===== src/rtl/cpu_clock_ctrl.sv =====
// cpu_clock_ctrl: generates a registered 50%-duty cpu_clk from sys_clk with a
// run-time programmable half-period. Supports free-run and debounced
// single-step operation, honours the CPU halt request, never truncates a
// phase, and provides rise/fall strobes plus a rising-edge counter.
//
// state | meaning
// STOP  | cpu_clk parked low; waiting for run mode or an accepted step press
// HIGH  | cpu_clk high phase, lasts hp+1 sys_clk cycles
// LOW   | cpu_clk low phase, lasts hp+1 sys_clk cycles; always follows HIGH

module cpu_clock_ctrl #(
    parameter int unsigned DIV_WIDTH = 24,
    parameter int unsigned DB_CYCLES = 250000,
    parameter int unsigned CNT_WIDTH = 16
) (
    input  logic                 sys_clk,
    input  logic                 sys_rst_n,
    input  logic                 mode,
    input  logic                 step_btn,
    input  logic                 halt,
    input  logic [DIV_WIDTH-1:0] half_period,
    output logic                 cpu_clk,
    output logic                 clk_rise,
    output logic                 clk_fall,
    output logic                 running,
    output logic [CNT_WIDTH-1:0] cycle_count
);

    localparam int unsigned     DB_W    = (DB_CYCLES > 1) ? $clog2(DB_CYCLES) : 1;
    localparam logic [DB_W-1:0] DB_LAST = DB_W'(DB_CYCLES - 1);

    typedef enum logic [1:0] {
        ST_STOP = 2'd0,
        ST_HIGH = 2'd1,
        ST_LOW  = 2'd2
    } state_t;

    // button path
    logic            sync1_q, sync1_d;
    logic            sync2_q, sync2_d;
    logic            db_level_q, db_level_d;
    logic [DB_W-1:0] db_cnt_q, db_cnt_d;
    logic            db_press;

    // clock FSM
    state_t                 state_q, state_d;
    logic [DIV_WIDTH-1:0]   phase_cnt_q, phase_cnt_d;
    logic                   step_req_q, step_req_d;
    logic                   start;
    logic                   cpu_clk_q, cpu_clk_d;
    logic                   clk_rise_q, clk_rise_d;
    logic                   clk_fall_q, clk_fall_d;
    logic                   running_q, running_d;
    logic [CNT_WIDTH-1:0]   cycle_count_q, cycle_count_d;

    // Synchronise the raw button and accept a level change only after it has
    // persisted for DB_CYCLES consecutive cycles; a bounce restarts the count.
    always_comb begin
        sync1_d    = step_btn;
        sync2_d    = sync1_q;
        db_level_d = db_level_q;
        db_cnt_d   = '0;
        db_press   = 1'b0;
        if (sync2_q != db_level_q) begin
            if (db_cnt_q == DB_LAST) begin
                db_level_d = sync2_q;
                db_press   = sync2_q;
            end else begin
                db_cnt_d = db_cnt_q + DB_W'(1);
            end
        end
    end

    // Button synchroniser and debouncer registers.
    always_ff @(posedge sys_clk) begin
        if (!sys_rst_n) begin
            sync1_q    <= 1'b0;
            sync2_q    <= 1'b0;
            db_level_q <= 1'b0;
            db_cnt_q   <= '0;
        end else begin
            sync1_q    <= sync1_d;
            sync2_q    <= sync2_d;
            db_level_q <= db_level_d;
            db_cnt_q   <= db_cnt_d;
        end
    end

    // Next state, phase timer and registered outputs. The phase timer is a
    // down-counter loaded with half_period on every phase entry, so a new
    // half_period only matters at a phase boundary. Outputs are derived from
    // the next state so they line up with the state register.
    always_comb begin
        state_d     = state_q;
        phase_cnt_d = phase_cnt_q;
        step_req_d  = step_req_q;
        start       = !halt && (!mode || step_req_q);

        case (state_q)
            ST_STOP: begin
                phase_cnt_d = '0;
                // presses are only latched while parked in step mode
                if (db_press && mode) begin
                    step_req_d = 1'b1;
                end
                if (start) begin
                    state_d     = ST_HIGH;
                    phase_cnt_d = half_period;
                    step_req_d  = 1'b0;
                end
            end
            ST_HIGH: begin
                if (phase_cnt_q == '0) begin
                    state_d     = ST_LOW;
                    phase_cnt_d = half_period;
                end else begin
                    phase_cnt_d = phase_cnt_q - DIV_WIDTH'(1);
                end
            end
            ST_LOW: begin
                if (phase_cnt_q == '0) begin
                    if (!mode && !halt) begin
                        state_d     = ST_HIGH;
                        phase_cnt_d = half_period;
                    end else begin
                        state_d     = ST_STOP;
                        phase_cnt_d = '0;
                    end
                end else begin
                    phase_cnt_d = phase_cnt_q - DIV_WIDTH'(1);
                end
            end
            default: begin
                state_d     = ST_STOP;
                phase_cnt_d = '0;
            end
        endcase

        cpu_clk_d     = (state_d == ST_HIGH);
        clk_rise_d    = (state_d == ST_HIGH) && (state_q != ST_HIGH);
        clk_fall_d    = (state_d == ST_LOW) && (state_q != ST_LOW);
        running_d     = (state_d != ST_STOP);
        cycle_count_d = clk_rise_d ? cycle_count_q + CNT_WIDTH'(1) : cycle_count_q;
    end

    // Clock FSM state and output registers.
    always_ff @(posedge sys_clk) begin
        if (!sys_rst_n) begin
            state_q       <= ST_STOP;
            phase_cnt_q   <= '0;
            step_req_q    <= 1'b0;
            cpu_clk_q     <= 1'b0;
            clk_rise_q    <= 1'b0;
            clk_fall_q    <= 1'b0;
            running_q     <= 1'b0;
            cycle_count_q <= '0;
        end else begin
            state_q       <= state_d;
            phase_cnt_q   <= phase_cnt_d;
            step_req_q    <= step_req_d;
            cpu_clk_q     <= cpu_clk_d;
            clk_rise_q    <= clk_rise_d;
            clk_fall_q    <= clk_fall_d;
            running_q     <= running_d;
            cycle_count_q <= cycle_count_d;
        end
    end

    assign cpu_clk     = cpu_clk_q;
    assign clk_rise    = clk_rise_q;
    assign clk_fall    = clk_fall_q;
    assign running     = running_q;
    assign cycle_count = cycle_count_q;

endmodule


===== config.mk =====
export PLATFORM = asap7
export DESIGN_NAME = cpu_clock_ctrl
export DESIGN_NICKNAME = d
export VERILOG_FILES = /design/src/rtl/cpu_clock_ctrl.sv
export SDC_FILE = /design/constraint.sdc
export NUM_CORES = 1
export LEC_CHECK = 0
export BUFFER_PORTS_ARGS = -buffer_cell BUFx2_ASAP7_75t_R
export CORE_MARGIN = 2.5
export CORE_UTILIZATION = 53
export CORNER = WC
export DETAILED_ROUTE_END_ITERATION = 12
export HOLD_SLACK_MARGIN = 2.0
export PLACE_DENSITY = 0.78
export SYNTH_ARGS = -nofsm -noshare
export SYNTH_HDL_FRONTEND = slang
export SYNTH_SLANG_ARGS = --single-unit

===== constraint.sdc =====
# times in ps, capacitances in fF
create_clock -name sys_clk -period 450 [get_ports sys_clk]
set_input_delay 22.5 -clock sys_clk [delete_from_list [all_inputs] [get_ports sys_clk]]
set_output_delay 22.5 -clock sys_clk [all_outputs]
set_load 0.5 [all_outputs]

==> impl_results.md, run 1 <==
- Run status: finished clean
- Pin count of the biggest net entering global routing: 22
- Power per unit of standard cell area: 6880 nW/µm²
- Depth of the worst register-to-register path: 6
- # placed instances: about 540
- Fin. Hold Viols: 0
- Highest ir drop seen on vdd: about 0.0032 V
- Start point of the critical path: cycle_count[0]
- Endpoint kind of the worst setup timing path: flip-flop
- Share of total power consumed by net switching: between 20 and 30%
- Final hold slack: ~11 ps
- FFs w/ async S/R, synth: 0%
- I/O pin cnt: just under 50
- Standard cell with the maximum stage delay on the critical path: OR5x2_ASAP7_75t_R
- Clock Skews: about 10 ps
- Effective utilization at floorplan: approximately 56%
- Detailed-placement wirelength estimate: ~790 µm
- Worst hold path startpoint: sys_rst_n
- Cell class contributing the biggest share of worst-path delay: simple AND/OR/NAND/NOR gates
- Unique masters post-synth: 32
- Area of the multi-input gates: about 28 µm²
- Most used flip-flop cell after synthesis: DFFHQNx1_ASAP7_75t_R
- TritonCTS Sinks: 67
- Buffer and inverter count on the worst path: 1
- Global routing's busiest layer: M2
- Period Utilization, post-route: 97.6%
- Reg2reg setup slack: roughly 11 ps
- Standard cell core area: 92.4 µm²
- Max-slew headroom at the worst pin: 63.4%
- Remaining global-route overflow: 0
- Portion of total power attributed to the clock network: between 20% and 30%
- Reported leakage power: between 0.9 and 1 µW
- Rows: 35
- Drt first-iter violations: 77
- Synth top area share: 38.0%
- Flops & latches, synth: 67
- Global-route track usage on M4: 1.87%
- Mean post-synth cell area: ~0.13 µm²
- Capture instance of the worst register-to-register path: cycle_count[13]
- Port Buf Inserts: 48
- Transition time at the pin with the least slew margin: approximately 120 ps
- Post-route insts no fill: between 600 and 700
- Highest Clock Rate: between 2000 and 2500 MHz
- Internal Pwr Total: about 320 µW
- Overall die height: between 10 and 15 µm
- Final core utilization: around 72%
- Drt first pass iters: 4
- End point of the worst hold path: phase_cnt_q[12]
- RSZ-0062 raised after global routing: no
- Die ar.: around 220 µm²
- Clock period minus worst slack: around 440 ps
- # fillers: between 400 and 500
- Avg WL per Cell: roughly 1.8 µm
- Post-route DRC violation count: 0
- Worst path cell trace: OR5x2 > OR4x1 > BUFx2 > NOR2x1 > AND3x1 > OA21x2
- Area overhead of the layout relative to synthesis: 28.5%
- TritonCTS Buffers: 9
- Clock tree from TritonCTS: built
- Min-Delay Path Depth: 4
- Biggest area consumer among synthesized cells: DFFHQNx1_ASAP7_75t_R
- Worst skew pair latency: about 99 ps
- Final setup violation count: 0
- Max capacitance violation total: 0
- Worst setup path class: flip-flop to flip-flop
- Relative contribution of sequential cells to total power: between 30% and 40%
- Logic gate share of total power: between 30% and 40%
- Clock transition at the registers of the reported paths: ~60 ps
- Weighted congestion at the end of routability-driven global placement: around 0.57
- Fraction of the yosys area taken by sequential cells: 38.0%
- Floorplan die width: between 10 and 15 µm
- Global-route usage over all layers: about 5.9%
- Post-cts repair resize count: 0
- Largest cells by area after synthesis: DFFHQNx1_ASAP7_75t_R (38%), OA21x2_ASAP7_75t_R (8.7%), AND3x1_ASAP7_75t_R (5.4%)
- Number of global-route vias before repair: 3840
- Max stage delay on crit path: a little over 90 ps
- Max Slew Vio Count: 0
- Number of vias after detailed routing: around 4100
- Final Routed Wirelength: 1090 µm
- Synth Cell Area: 51.5 µm²
- N_diodes: 0
- CTS Root Cell: BUFx2_ASAP7_75t_R
- Post-synth net total: 425
- Fin nets: between 500 and 600
- Wire length of the first global-routing pass: roughly 1800 µm
- Crit path max fanout: 6
- Largest buffer count on any clock path: 2
- Required time at the worst-slack endpoint: about 530 ps
- Number of nets still failing antenna checks after routing: 0
- Min-delay worst type: input port to flip-flop
- Number of synthesis warnings: 1
- Crit path arrival time: slightly above 500 ps
- Fraction of layout cells with a size suffix above 1: between 50% and 60%
- FF/Latch Area: ~20 µm²
- Reg2reg start: cycle_count[0]
- Via density: about 6.7
- Global Route M2 Usage: around an eighth
- CP startpoint kind: flip-flop
- Grt M3 use: a little under an eighth
- H-tree levels: 3
- Final TNS setup: 0 ps
- Number of instances in the synthesized netlist: about 400
- Total net switching power: between 100 and 150 µW
==> stage by stage <==
| step | setup slack [ps] | total power [µW] | cell area [µm²] |
|---|---|---|---|
| after floorplan | -3.49 | 297 | 51.7 |
| after detailed placement | 17.6 | 319 | 58.6 |
| after CTS | 6.06 | 450 | 65.7 |
| after global placement | 24.1 | 318 | 58.6 |
| final | 10.6 | 455 | 66.1 |
| after global routing | 1.42 | 467 | 66.1 |
==> cell families after synthesis <==
logic type | after synthesis | synth area share, %
flip-flops | 67 | 38.0
AND/OR/NAND/NOR | 161 | 29.1
buffers and inverters | 58 | 7.51
AO/OA/AOI/OAI | 88 | 18.5
XOR/XNOR | 22 | 6.86
==> sequential cells by signal (all words and copies together), names as in the netlist <==
| register | count |
|---|---|
| phase_cnt_q | 24 |
| db_cnt_q | 18 |
| cycle_count | 16 |
| state_q | 2 |
| clk_fall | 1 |
| clk_rise | 1 |
| db_level_q | 1 |
| running | 1 |
| step_req_q | 1 |
| sync1_q | 1 |
| sync2_q | 1 |
==> worst max path at each step <==
stage | slack (ps) | to | cells after the start
2_1_floorplan | -3 | db_cnt_q[17] | 6
3_3_place_gp | 24 | cycle_count[13] | 6
3_5_place_dp | 18 | cycle_count[5] | 6
4_1_cts | 6 | cycle_count[13] | 6
5_1_grt | 1 | cycle_count[13] | 6
6_report | 11 | cycle_count[13] | 6
==> layout make-up <==
| class | count | area share [%] |
|---|---|---|
| inverter | 27 | 1.79 |
| clock inverter | 4 | 0.860 |
| sequential | 67 | 29.6 |
| multi-input combinational | 271 | 42.7 |
| clock buffer | 12 | 2.98 |
| timing repair buffer | 167 | 19.1 |
| tap | 70 | 3.09 |
==> routing by layer <==
layer	wire, µm	vias to the layer above
M1	-	1683
M6	0	0
M5	41	0
M4	90	43
M7	0	-
M2	437	2180
M3	524	223
==> tightest hold or removal path: stages <==
cell	delay [ps]
BUFx2_ASAP7_75t_R	23
BUFx2_ASAP7_75t_R	33
OA21x2_ASAP7_75t_R	34
OA21x2_ASAP7_75t_R	27
==> synth_stat cells (7+ instances only) <==
master,n
DFFHQNx1_ASAP7_75t_R,67
OA21x2_ASAP7_75t_R,44
AND3x1_ASAP7_75t_R,32
INVx1_ASAP7_75t_R,27
AND2x2_ASAP7_75t_R,24
BUFx2_ASAP7_75t_R,22
OR3x1_ASAP7_75t_R,21
NAND2x1_ASAP7_75t_R,20
AND4x1_ASAP7_75t_R,19
XNOR2x2_ASAP7_75t_R,17
OAI21x1_ASAP7_75t_R,12
AOI21x1_ASAP7_75t_R,10
NOR2x1_ASAP7_75t_R,10
OR2x2_ASAP7_75t_R,10
OR4x1_ASAP7_75t_R,10
AO21x1_ASAP7_75t_R,7
AO32x1_ASAP7_75t_R,7
==> placed cells by master, fill, tap and decap left out, types with 2 or more instances in the layout <==
master,count
BUFx3_ASAP7_75t_R,5
AND2x2_ASAP7_75t_R,23
BUFx2_ASAP7_75t_R,166
AND3x1_ASAP7_75t_R,32
NAND2x1_ASAP7_75t_R,20
DFFHQNx1_ASAP7_75t_R,67
XOR2x2_ASAP7_75t_R,5
OR2x2_ASAP7_75t_R,9
OR5x1_ASAP7_75t_R,2
INVx1_ASAP7_75t_R,27
AO21x1_ASAP7_75t_R,7
AND5x1_ASAP7_75t_R,6
INVx3_ASAP7_75t_R,2
XNOR2x2_ASAP7_75t_R,17
AOI21x1_ASAP7_75t_R,10
BUFx24_ASAP7_75t_R,3
OR4x2_ASAP7_75t_R,2
AOI211x1_ASAP7_75t_R,2
AND4x1_ASAP7_75t_R,19
BUFx6f_ASAP7_75t_R,5
OA21x2_ASAP7_75t_R,44
OR4x1_ASAP7_75t_R,10
OAI21x1_ASAP7_75t_R,12
OA211x2_ASAP7_75t_R,6
AO32x1_ASAP7_75t_R,7
OR3x1_ASAP7_75t_R,21
NOR2x1_ASAP7_75t_R,10
==> repair_timing <==
| action | 4_1_cts | 5_1_grt |
|---|---|---|
| hold buffers | 62 | 0 |
| endpoints found under the setup margin | 0 | 19 |
| hold endpoints to repair | 32 | 0 |
| setup buffers | 0 | 5 |
==> power by group through the flow <==
| stage | combinational (µW) | clock (µW) | sequential (µW) |
|---|---|---|---|
| 2_1_floorplan | 129 | 0 | 168 |
| 3_3_place_gp | 153 | 0 | 164 |
| 3_5_place_dp | 155 | 0 | 165 |
| 4_1_cts | 162 | 129 | 159 |
| 5_1_grt | 174 | 133 | 159 |
| 6_report | 168 | 128 | 159 |
(Power assumes the default switching activity.)
==> run 2: changes to the inputs <==
--- a/config.mk
+++ b/config.mk
@@ -12,6 +12,7 @@
 export DETAILED_ROUTE_END_ITERATION = 12
 export HOLD_SLACK_MARGIN = 2.0
 export PLACE_DENSITY = 0.78
+export SETUP_SLACK_MARGIN = 15.0
 export SYNTH_ARGS = -nofsm -noshare
 export SYNTH_HDL_FRONTEND = slang
 export SYNTH_SLANG_ARGS = --single-unit
==> run 2 against run 1 <==
Total power decreased by 6.3%. Clock power shrank 20%. Fmax up 2.5%. Sequential share of layout area up 0.19 points. Largest power group unchanged.
==> impl_results.md, run 2 (synthesis gave the netlist of run 1 again) <==
- Run status: finished clean (unchanged)
- Number of nets still failing antenna checks after routing: 0 (unchanged)
- Worst setup path class: flip-flop to flip-flop (unchanged)
- Post-route DRC violation count: 0 (unchanged)
- H-tree levels: 3 (unchanged)
- Post-route insts no fill: 620 (was 618)
- Max capacitance violation total: 0 (unchanged)
- Pin count of the biggest net entering global routing: 26 (was 22)
- Wire length the detailed router placed on M2: 426 µm (was 437 µm)
- M3 routed wirelength: 521 µm (was 524 µm)
- Drt first-iter violations: 98 (was 77)
- Weighted congestion at the end of routability-driven global placement: 0.541 (was 0.568)
- Via density: 6.64 (was 6.68)
- Crit path arrival time: 524 ps (was 519 ps)
- Reported leakage power: 0.903 µW (was 0.911 µW)
- Max-slew headroom at the worst pin: 60.2% (was 63.4%)
- Clock period minus worst slack: 429 ps (was 439 ps)
- Detailed-placement wirelength estimate: 766 µm (was 791 µm)
- Final hold slack: 9.18 ps (was 11.1 ps)
- Fin. Hold Viols: 0 (unchanged)
- Die ar.: 221 µm² (unchanged)
- Largest buffer count on any clock path: 2 (unchanged)
- Highest Clock Rate: 2330 MHz (was 2280 MHz)
- # placed instances: 532 (was 535)
- Overall die height: 14.9 µm (unchanged)
- TritonCTS Buffers: 9 (unchanged)
- Floorplan die width: 14.9 µm (unchanged)
- Clock Skews: 9.70 ps (was 10.4 ps)
- Clock tree from TritonCTS: built (unchanged)
- Placement-stage worst setup slack: 10.4 ps (was 17.6 ps)
- PnR worst setup slack: 21.4 ps (was 10.6 ps)
- Port Buf Inserts: 48 (unchanged)
- Period Utilization, post-route: 95.2% (was 97.6%)
- Max Slew Vio Count: 0 (unchanged)
- Register bank with the most flops: phase_cnt_q (unchanged)
- Clock transition at the registers of the reported paths: 53 ps (was 59 ps)
- N_diodes: 0 (unchanged)
- Wire length of the first global-routing pass: 1680 µm (was 1750 µm)
- Number of vias after detailed routing: 4118 (was 4129)
- Fraction of layout cells with a size suffix above 1: 54.2% (was 53.8%)
- Min-delay worst type: input port to flip-flop (unchanged)
- Final Routed Wirelength: 1090 µm (about the same)
- Final TNS setup: 0 ps (unchanged)
- Power per unit of standard cell area: 6490 nW/µm² (was 6880 nW/µm²)
- Fin nets: 574 (was 572)
- I/O pin cnt: 49 (unchanged)
- Transition time at the pin with the least slew margin: 127 ps (was 117 ps)
- Required time at the worst-slack endpoint: 546 ps (was 529 ps)
- Rows: 35 (unchanged)
- Leading cell types in the layout, fill and taps excluded: BUFx2_ASAP7_75t_R (171), DFFHQNx1_ASAP7_75t_R (67), OA21x2_ASAP7_75t_R (44) (was BUFx2_ASAP7_75t_R (166), DFFHQNx1_ASAP7_75t_R (67), OA21x2_ASAP7_75t_R (44))
- Final setup violation count: 0 (unchanged)
- Drt first pass iters: 4 (unchanged)
- Worst skew pair latency: 96 ps (was 99 ps)
- Endpoint kind of the worst setup timing path: flip-flop (unchanged)
- RSZ-0062 raised after global routing: no (unchanged)
- CP startpoint kind: flip-flop (unchanged)
- Number of global-route vias before repair: 3813 (was 3840)
- Crit path max fanout: 9 (was 6)
- Area overhead of the layout relative to synthesis: 27.7% (was 28.5%)
- Global-route usage over all layers: 5.65% (was 5.90%)
- TritonCTS Sinks: 67 (unchanged)
- M4 Routed Length: 88 µm (was 90 µm)
- CTS Root Cell: BUFx2_ASAP7_75t_R (unchanged)
- Highest layer used for signal routing: M5 (unchanged)
- Effective utilization at floorplan: 55.7% (unchanged)
- Most common library cell in the layout ignoring fill and taps: BUFx2_ASAP7_75t_R (unchanged)
- Highest ir drop seen on vdd: 0.00375 V (was 0.00316 V)
- Largest register FFs: 24 (unchanged)
- Remaining global-route overflow: 0 (unchanged)
- Avg WL per Cell: 1.76 µm (was 1.77 µm)
- Standard cell core area: 92.4 µm² (unchanged)
-- run 2: changes by cell type in the layout (fill, tap and decap cells not counted), moves of 2 or more --
cell	before	now
BUFx2_ASAP7_75t_R	166	171
BUFx4f_ASAP7_75t_R	0	3
BUFx24_ASAP7_75t_R	3	1
BUFx3_ASAP7_75t_R	5	3
INVx3_ASAP7_75t_R	2	0
-- run 2: worst paths after layout --
path	start	end	slack, ps	cells past startpoint
worst max register to register	phase_cnt_q[6]	phase_cnt_q[19]	21	6
worst min-delay path	half_period[22]	phase_cnt_q[22]	9	4
worst min register to register	sync1_q	sync2_q	63	1
worst max-delay path	phase_cnt_q[6]	phase_cnt_q[19]	21	6
-- run 2: stage by stage --
step                      utilization (%)  area [µm²]  total power, µW
after floorplan                         -        51.9              298
after global placement               63.1        58.3              315
after detailed placement             63.1        58.3              316
after CTS                            69.0        63.8              419
after global routing                 71.1        65.7              438
final                                71.1        65.7              426
-- run 2: cell type report --
| class | count | area [µm²] |
|---|---|---|
| multi-input cells | 271 | 28.4 |
| fillers | 460 | 26.7 |
| clock inverters | 1 | 0.102 |
| clock buffers | 15 | 1.72 |
| inverters | 27 | 1.18 |
| well taps | 70 | 2.04 |
| repair buffers | 169 | 12.7 |
| flip-flops and latches | 67 | 19.5 |
-- run 2: power breakdown --
group,switching [µW],leakage [µW],internal (µW)
clock network,49.3,0.0310,52.6
logic,67.5,0.699,96.9
registers,6.20,0.172,153
total,123,0.903,302
-- run 2: metal layers --
| metal | vias to the layer above | GRT usage, % |
|---|---|---|
| M1 | 1687 | - |
| M2 | 2173 | 12.6 |
| M3 | 217 | 10.9 |
| M4 | 41 | 1.73 |
| M5 | 0 | 2.21 |
| M6 | 0 | 0 |
| M7 | - | 0 |
-- run 2: worst max-delay path, stage by stage (launching register included) --
cell,delay [ps]
DFFHQNx1_ASAP7_75t_R,93
AND4x1_ASAP7_75t_R,64
AND4x2_ASAP7_75t_R,79
BUFx6f_ASAP7_75t_R,41
AND4x1_ASAP7_75t_R,50
XNOR2x2_ASAP7_75t_R,54
AO32x1_ASAP7_75t_R,45
-- run 2: timing repair --
action,CTS,global route
pin swaps,3,3
endpoints found under the hold margin,38,18
hold buffers,41,18
setup buffers,7,6
resized for setup,0,1
endpoints found under the setup margin,21,25
==> run 3: changes to the inputs <==
--- a/config.mk
+++ b/config.mk
@@ -11,7 +11,7 @@
 export CORNER = WC
 export DETAILED_ROUTE_END_ITERATION = 12
 export HOLD_SLACK_MARGIN = 2.0
-export PLACE_DENSITY = 0.78
+export PLACE_DENSITY = 0.83
 export SETUP_SLACK_MARGIN = 15.0
 export SYNTH_ARGS = -nofsm -noshare
 export SYNTH_HDL_FRONTEND = slang
==> run 3 against run 2 <==
Register-to-register slack got worse by 7 ps. Sequential share of layout area fell by 0.066 points. Cell count rose by 0.81%. Die area did not move. Non-clock buffer count rose by 5. Design area rose by 0.22%. Critical path depth did not move. Sequential power barely moved. Clock skew rose by 1.0 ps. Via count rose by 1.1%. Largest cell class unchanged. Total power rose by 1.0%. Flip-flop and latch count did not move.
==> impl_results.md, run 3 (synthesis gave the netlist of run 1 again) <==
- Number of logic stages on the critical path including buffering: 6 (unchanged)
- Crit path max fanout: 4 (was 9)
- Clock Skews: 10.7 ps (was 9.70 ps)
- Port Buf Inserts: 48 (unchanged)
- Highest Clock Rate: 2290 MHz (was 2330 MHz)
- Number of global-route vias before repair: 3742 (was 3813)
- TritonCTS Sinks: 67 (unchanged)
- Worst skew pair latency: 99 ps (was 96 ps)
- Cell class contributing the biggest share of worst-path delay: simple AND/OR/NAND/NOR gates (unchanged)
- Weighted congestion at the end of routability-driven global placement: 0.562 (was 0.541)
- Final Routed Wirelength: 1120 µm (was 1090 µm)
- Buffer and inverter count on the worst path: 1 (unchanged)
- Clock tree from TritonCTS: built (unchanged)
- Drt first-iter violations: 119 (was 98)
- Worst setup path class: flip-flop to flip-flop (unchanged)
- Largest register FFs: 24 (unchanged)
- N_diodes: 0 (unchanged)
- Highest ir drop seen on vdd: 0.00380 V (was 0.00375 V)
- Number of vias after detailed routing: 4164 (was 4118)
- TritonCTS Buffers: 9 (unchanged)
- Placement-stage worst setup slack: 12.0 ps (was 10.4 ps)
- Worst path cell trace: OR5x2 > OR4x1 > BUFx6f > OR3x1 > OR3x1 > AOI21x1 (was AND4x1 > AND4x2 > BUFx6f > AND4x1 > XNOR2x2 > AO32x1)
- Largest buffer count on any clock path: 2 (unchanged)
- Number of nets still failing antenna checks after routing: 0 (unchanged)
- Overall die height: 14.9 µm (unchanged)
- H-tree levels: 3 (unchanged)
- Detailed-placement wirelength estimate: 783 µm (was 766 µm)
- Required time at the worst-slack endpoint: 527 ps (was 546 ps)
- M4 Routed Length: 92 µm (was 88 µm)
- Post-route DRC violation count: 0 (unchanged)
- Wire length of the first global-routing pass: 1740 µm (was 1680 µm)
- Final TNS setup: 0 ps (unchanged)
- Crit path arrival time: 513 ps (was 524 ps)
- M3 routed wirelength: 558 µm (was 521 µm)
- Fin nets: 579 (was 574)
- Pin count of the biggest net entering global routing: 23 (was 26)
- Global-route usage over all layers: 5.87% (was 5.65%)
- Endpoint kind of the worst setup timing path: flip-flop (unchanged)
- PnR worst setup slack: 14.0 ps (was 21.4 ps)
- Post-route cell area: 65.8 µm² (was 65.7 µm²)
- Most used cell along the critical path: OR3x1_ASAP7_75t_R (was AND4x1_ASAP7_75t_R)
- Max Slew Vio Count: 0 (unchanged)
- I/O pin cnt: 49 (unchanged)
- Max-slew headroom at the worst pin: 60.0% (was 60.2%)
- Period Utilization, post-route: 96.9% (was 95.2%)
- Final setup violation count: 0 (unchanged)
- Wire length the detailed router placed on M2: 431 µm (was 426 µm)
- CTS Root Cell: BUFx2_ASAP7_75t_R (unchanged)
- Die ar.: 221 µm² (unchanged)
- Depth of the worst register-to-register path: 6 (unchanged)
- Clock period minus worst slack: 436 ps (was 429 ps)
- Clock transition at the registers of the reported paths: 54 ps (was 53 ps)
- Run status: finished clean (unchanged)
- Post-route insts no fill: 625 (was 620)
- Standard cell with the maximum stage delay on the critical path: DFFHQNx1_ASAP7_75t_R (unchanged)
- Avg WL per Cell: 1.80 µm (was 1.76 µm)
- Floorplan die width: 14.9 µm (unchanged)
- Area overhead of the layout relative to synthesis: 27.9% (was 27.7%)
- Reported leakage power: 0.910 µW (was 0.903 µW)
- Final core utilization: 71.3% (was 71.1%)
- RSZ-0062 raised after global routing: yes (was no)
- Min-delay worst type: input port to flip-flop (unchanged)
- Remaining global-route overflow: 0 (unchanged)
- Fraction of layout cells with a size suffix above 1: 54.8% (was 54.2%)
- Max stage delay on crit path: 91 ps (was 93 ps)
- Register bank with the most flops: phase_cnt_q (unchanged)
- Transition time at the pin with the least slew margin: 128 ps (was 127 ps)
- Power per unit of standard cell area: 6540 nW/µm² (was 6490 nW/µm²)
- Effective utilization at floorplan: 55.7% (unchanged)
- Rows: 35 (unchanged)
- Placed cell areas: 58.5 µm² (was 58.3 µm²)
- Via density: 6.66 (was 6.64)
- Leading cell types in the layout, fill and taps excluded: BUFx2_ASAP7_75t_R (176), DFFHQNx1_ASAP7_75t_R (67), OA21x2_ASAP7_75t_R (44) (was BUFx2_ASAP7_75t_R (171), DFFHQNx1_ASAP7_75t_R (67), OA21x2_ASAP7_75t_R (44))
- # placed instances: 535 (was 532)
- Most common library cell in the layout ignoring fill and taps: BUFx2_ASAP7_75t_R (unchanged)
- Max capacitance violation total: 0 (unchanged)
- Drt first pass iters: 4 (unchanged)
- Standard cell core area: 92.4 µm² (unchanged)
- Min-Delay Path Depth: 4 (unchanged)
- Fin. Hold Viols: 0 (unchanged)
- CP startpoint kind: flip-flop (unchanged)
run 3: path summary, 6_finish.rpt:
kind | startpoint | endpoint | slack [ps]
worst max register to register | cycle_count[3] | cycle_count[10] | 14
worst min-delay path | half_period[22] | phase_cnt_q[22] | 6
worst max-delay path | cycle_count[3] | cycle_count[10] | 14
worst min register to register | sync1_q | sync2_q | 67
run 3: layout make-up:
class	count	area, µm²
clock buffers	12	1.37
clock inverters	4	0.350
fillers	433	26.5
inverters	27	1.18
multi-input cells	271	28.2
flip-flops and latches	67	19.5
well taps	70	2.04
repair buffers	174	13.1
run 3: metrics by stage:
stage	power [µW]	hold WS, ps
3_3_place_gp	315	58.3
3_5_place_dp	318	58.2
4_1_cts	418	2.44
5_1_grt	441	2.34
6_report	430	6.50
2_1_floorplan	298	32.1
run 3: where the power goes:
| part | total (µW) | internal, µW | switching, µW |
|---|---|---|---|
| combinational | 174 | 101 | 71.6 |
| sequential | 158 | 153 | 5.45 |
| clock | 98.3 | 46.0 | 52.3 |
run 3: layer usage:
layer	track usage [%]	vias to the layer above	share of wire [%]
M2	12.8	2176	38
M1	-	1697	-
M4	1.75	40	8.2
M7	0	-	0
M3	11.9	251	50
M6	0	0	0
M5	1.87	0	3.6
run 3: worst min-delay path, cell delays in order:
cell                delay, ps
BUFx2_ASAP7_75t_R          23
BUFx2_ASAP7_75t_R          26
BUFx2_ASAP7_75t_R          27
AO32x1_ASAP7_75t_R         34
run 3: repair_timing:
| action | CTS | global route |
|---|---|---|
| hold buffers | 49 | 11 |
| endpoints found under the hold margin | 30 | 11 |
| setup buffers | 4 | 10 |
| gates resized for setup | 1 | 2 |
| pin swaps | 2 | 8 |
| endpoints found under the setup margin | 14 | 16 |
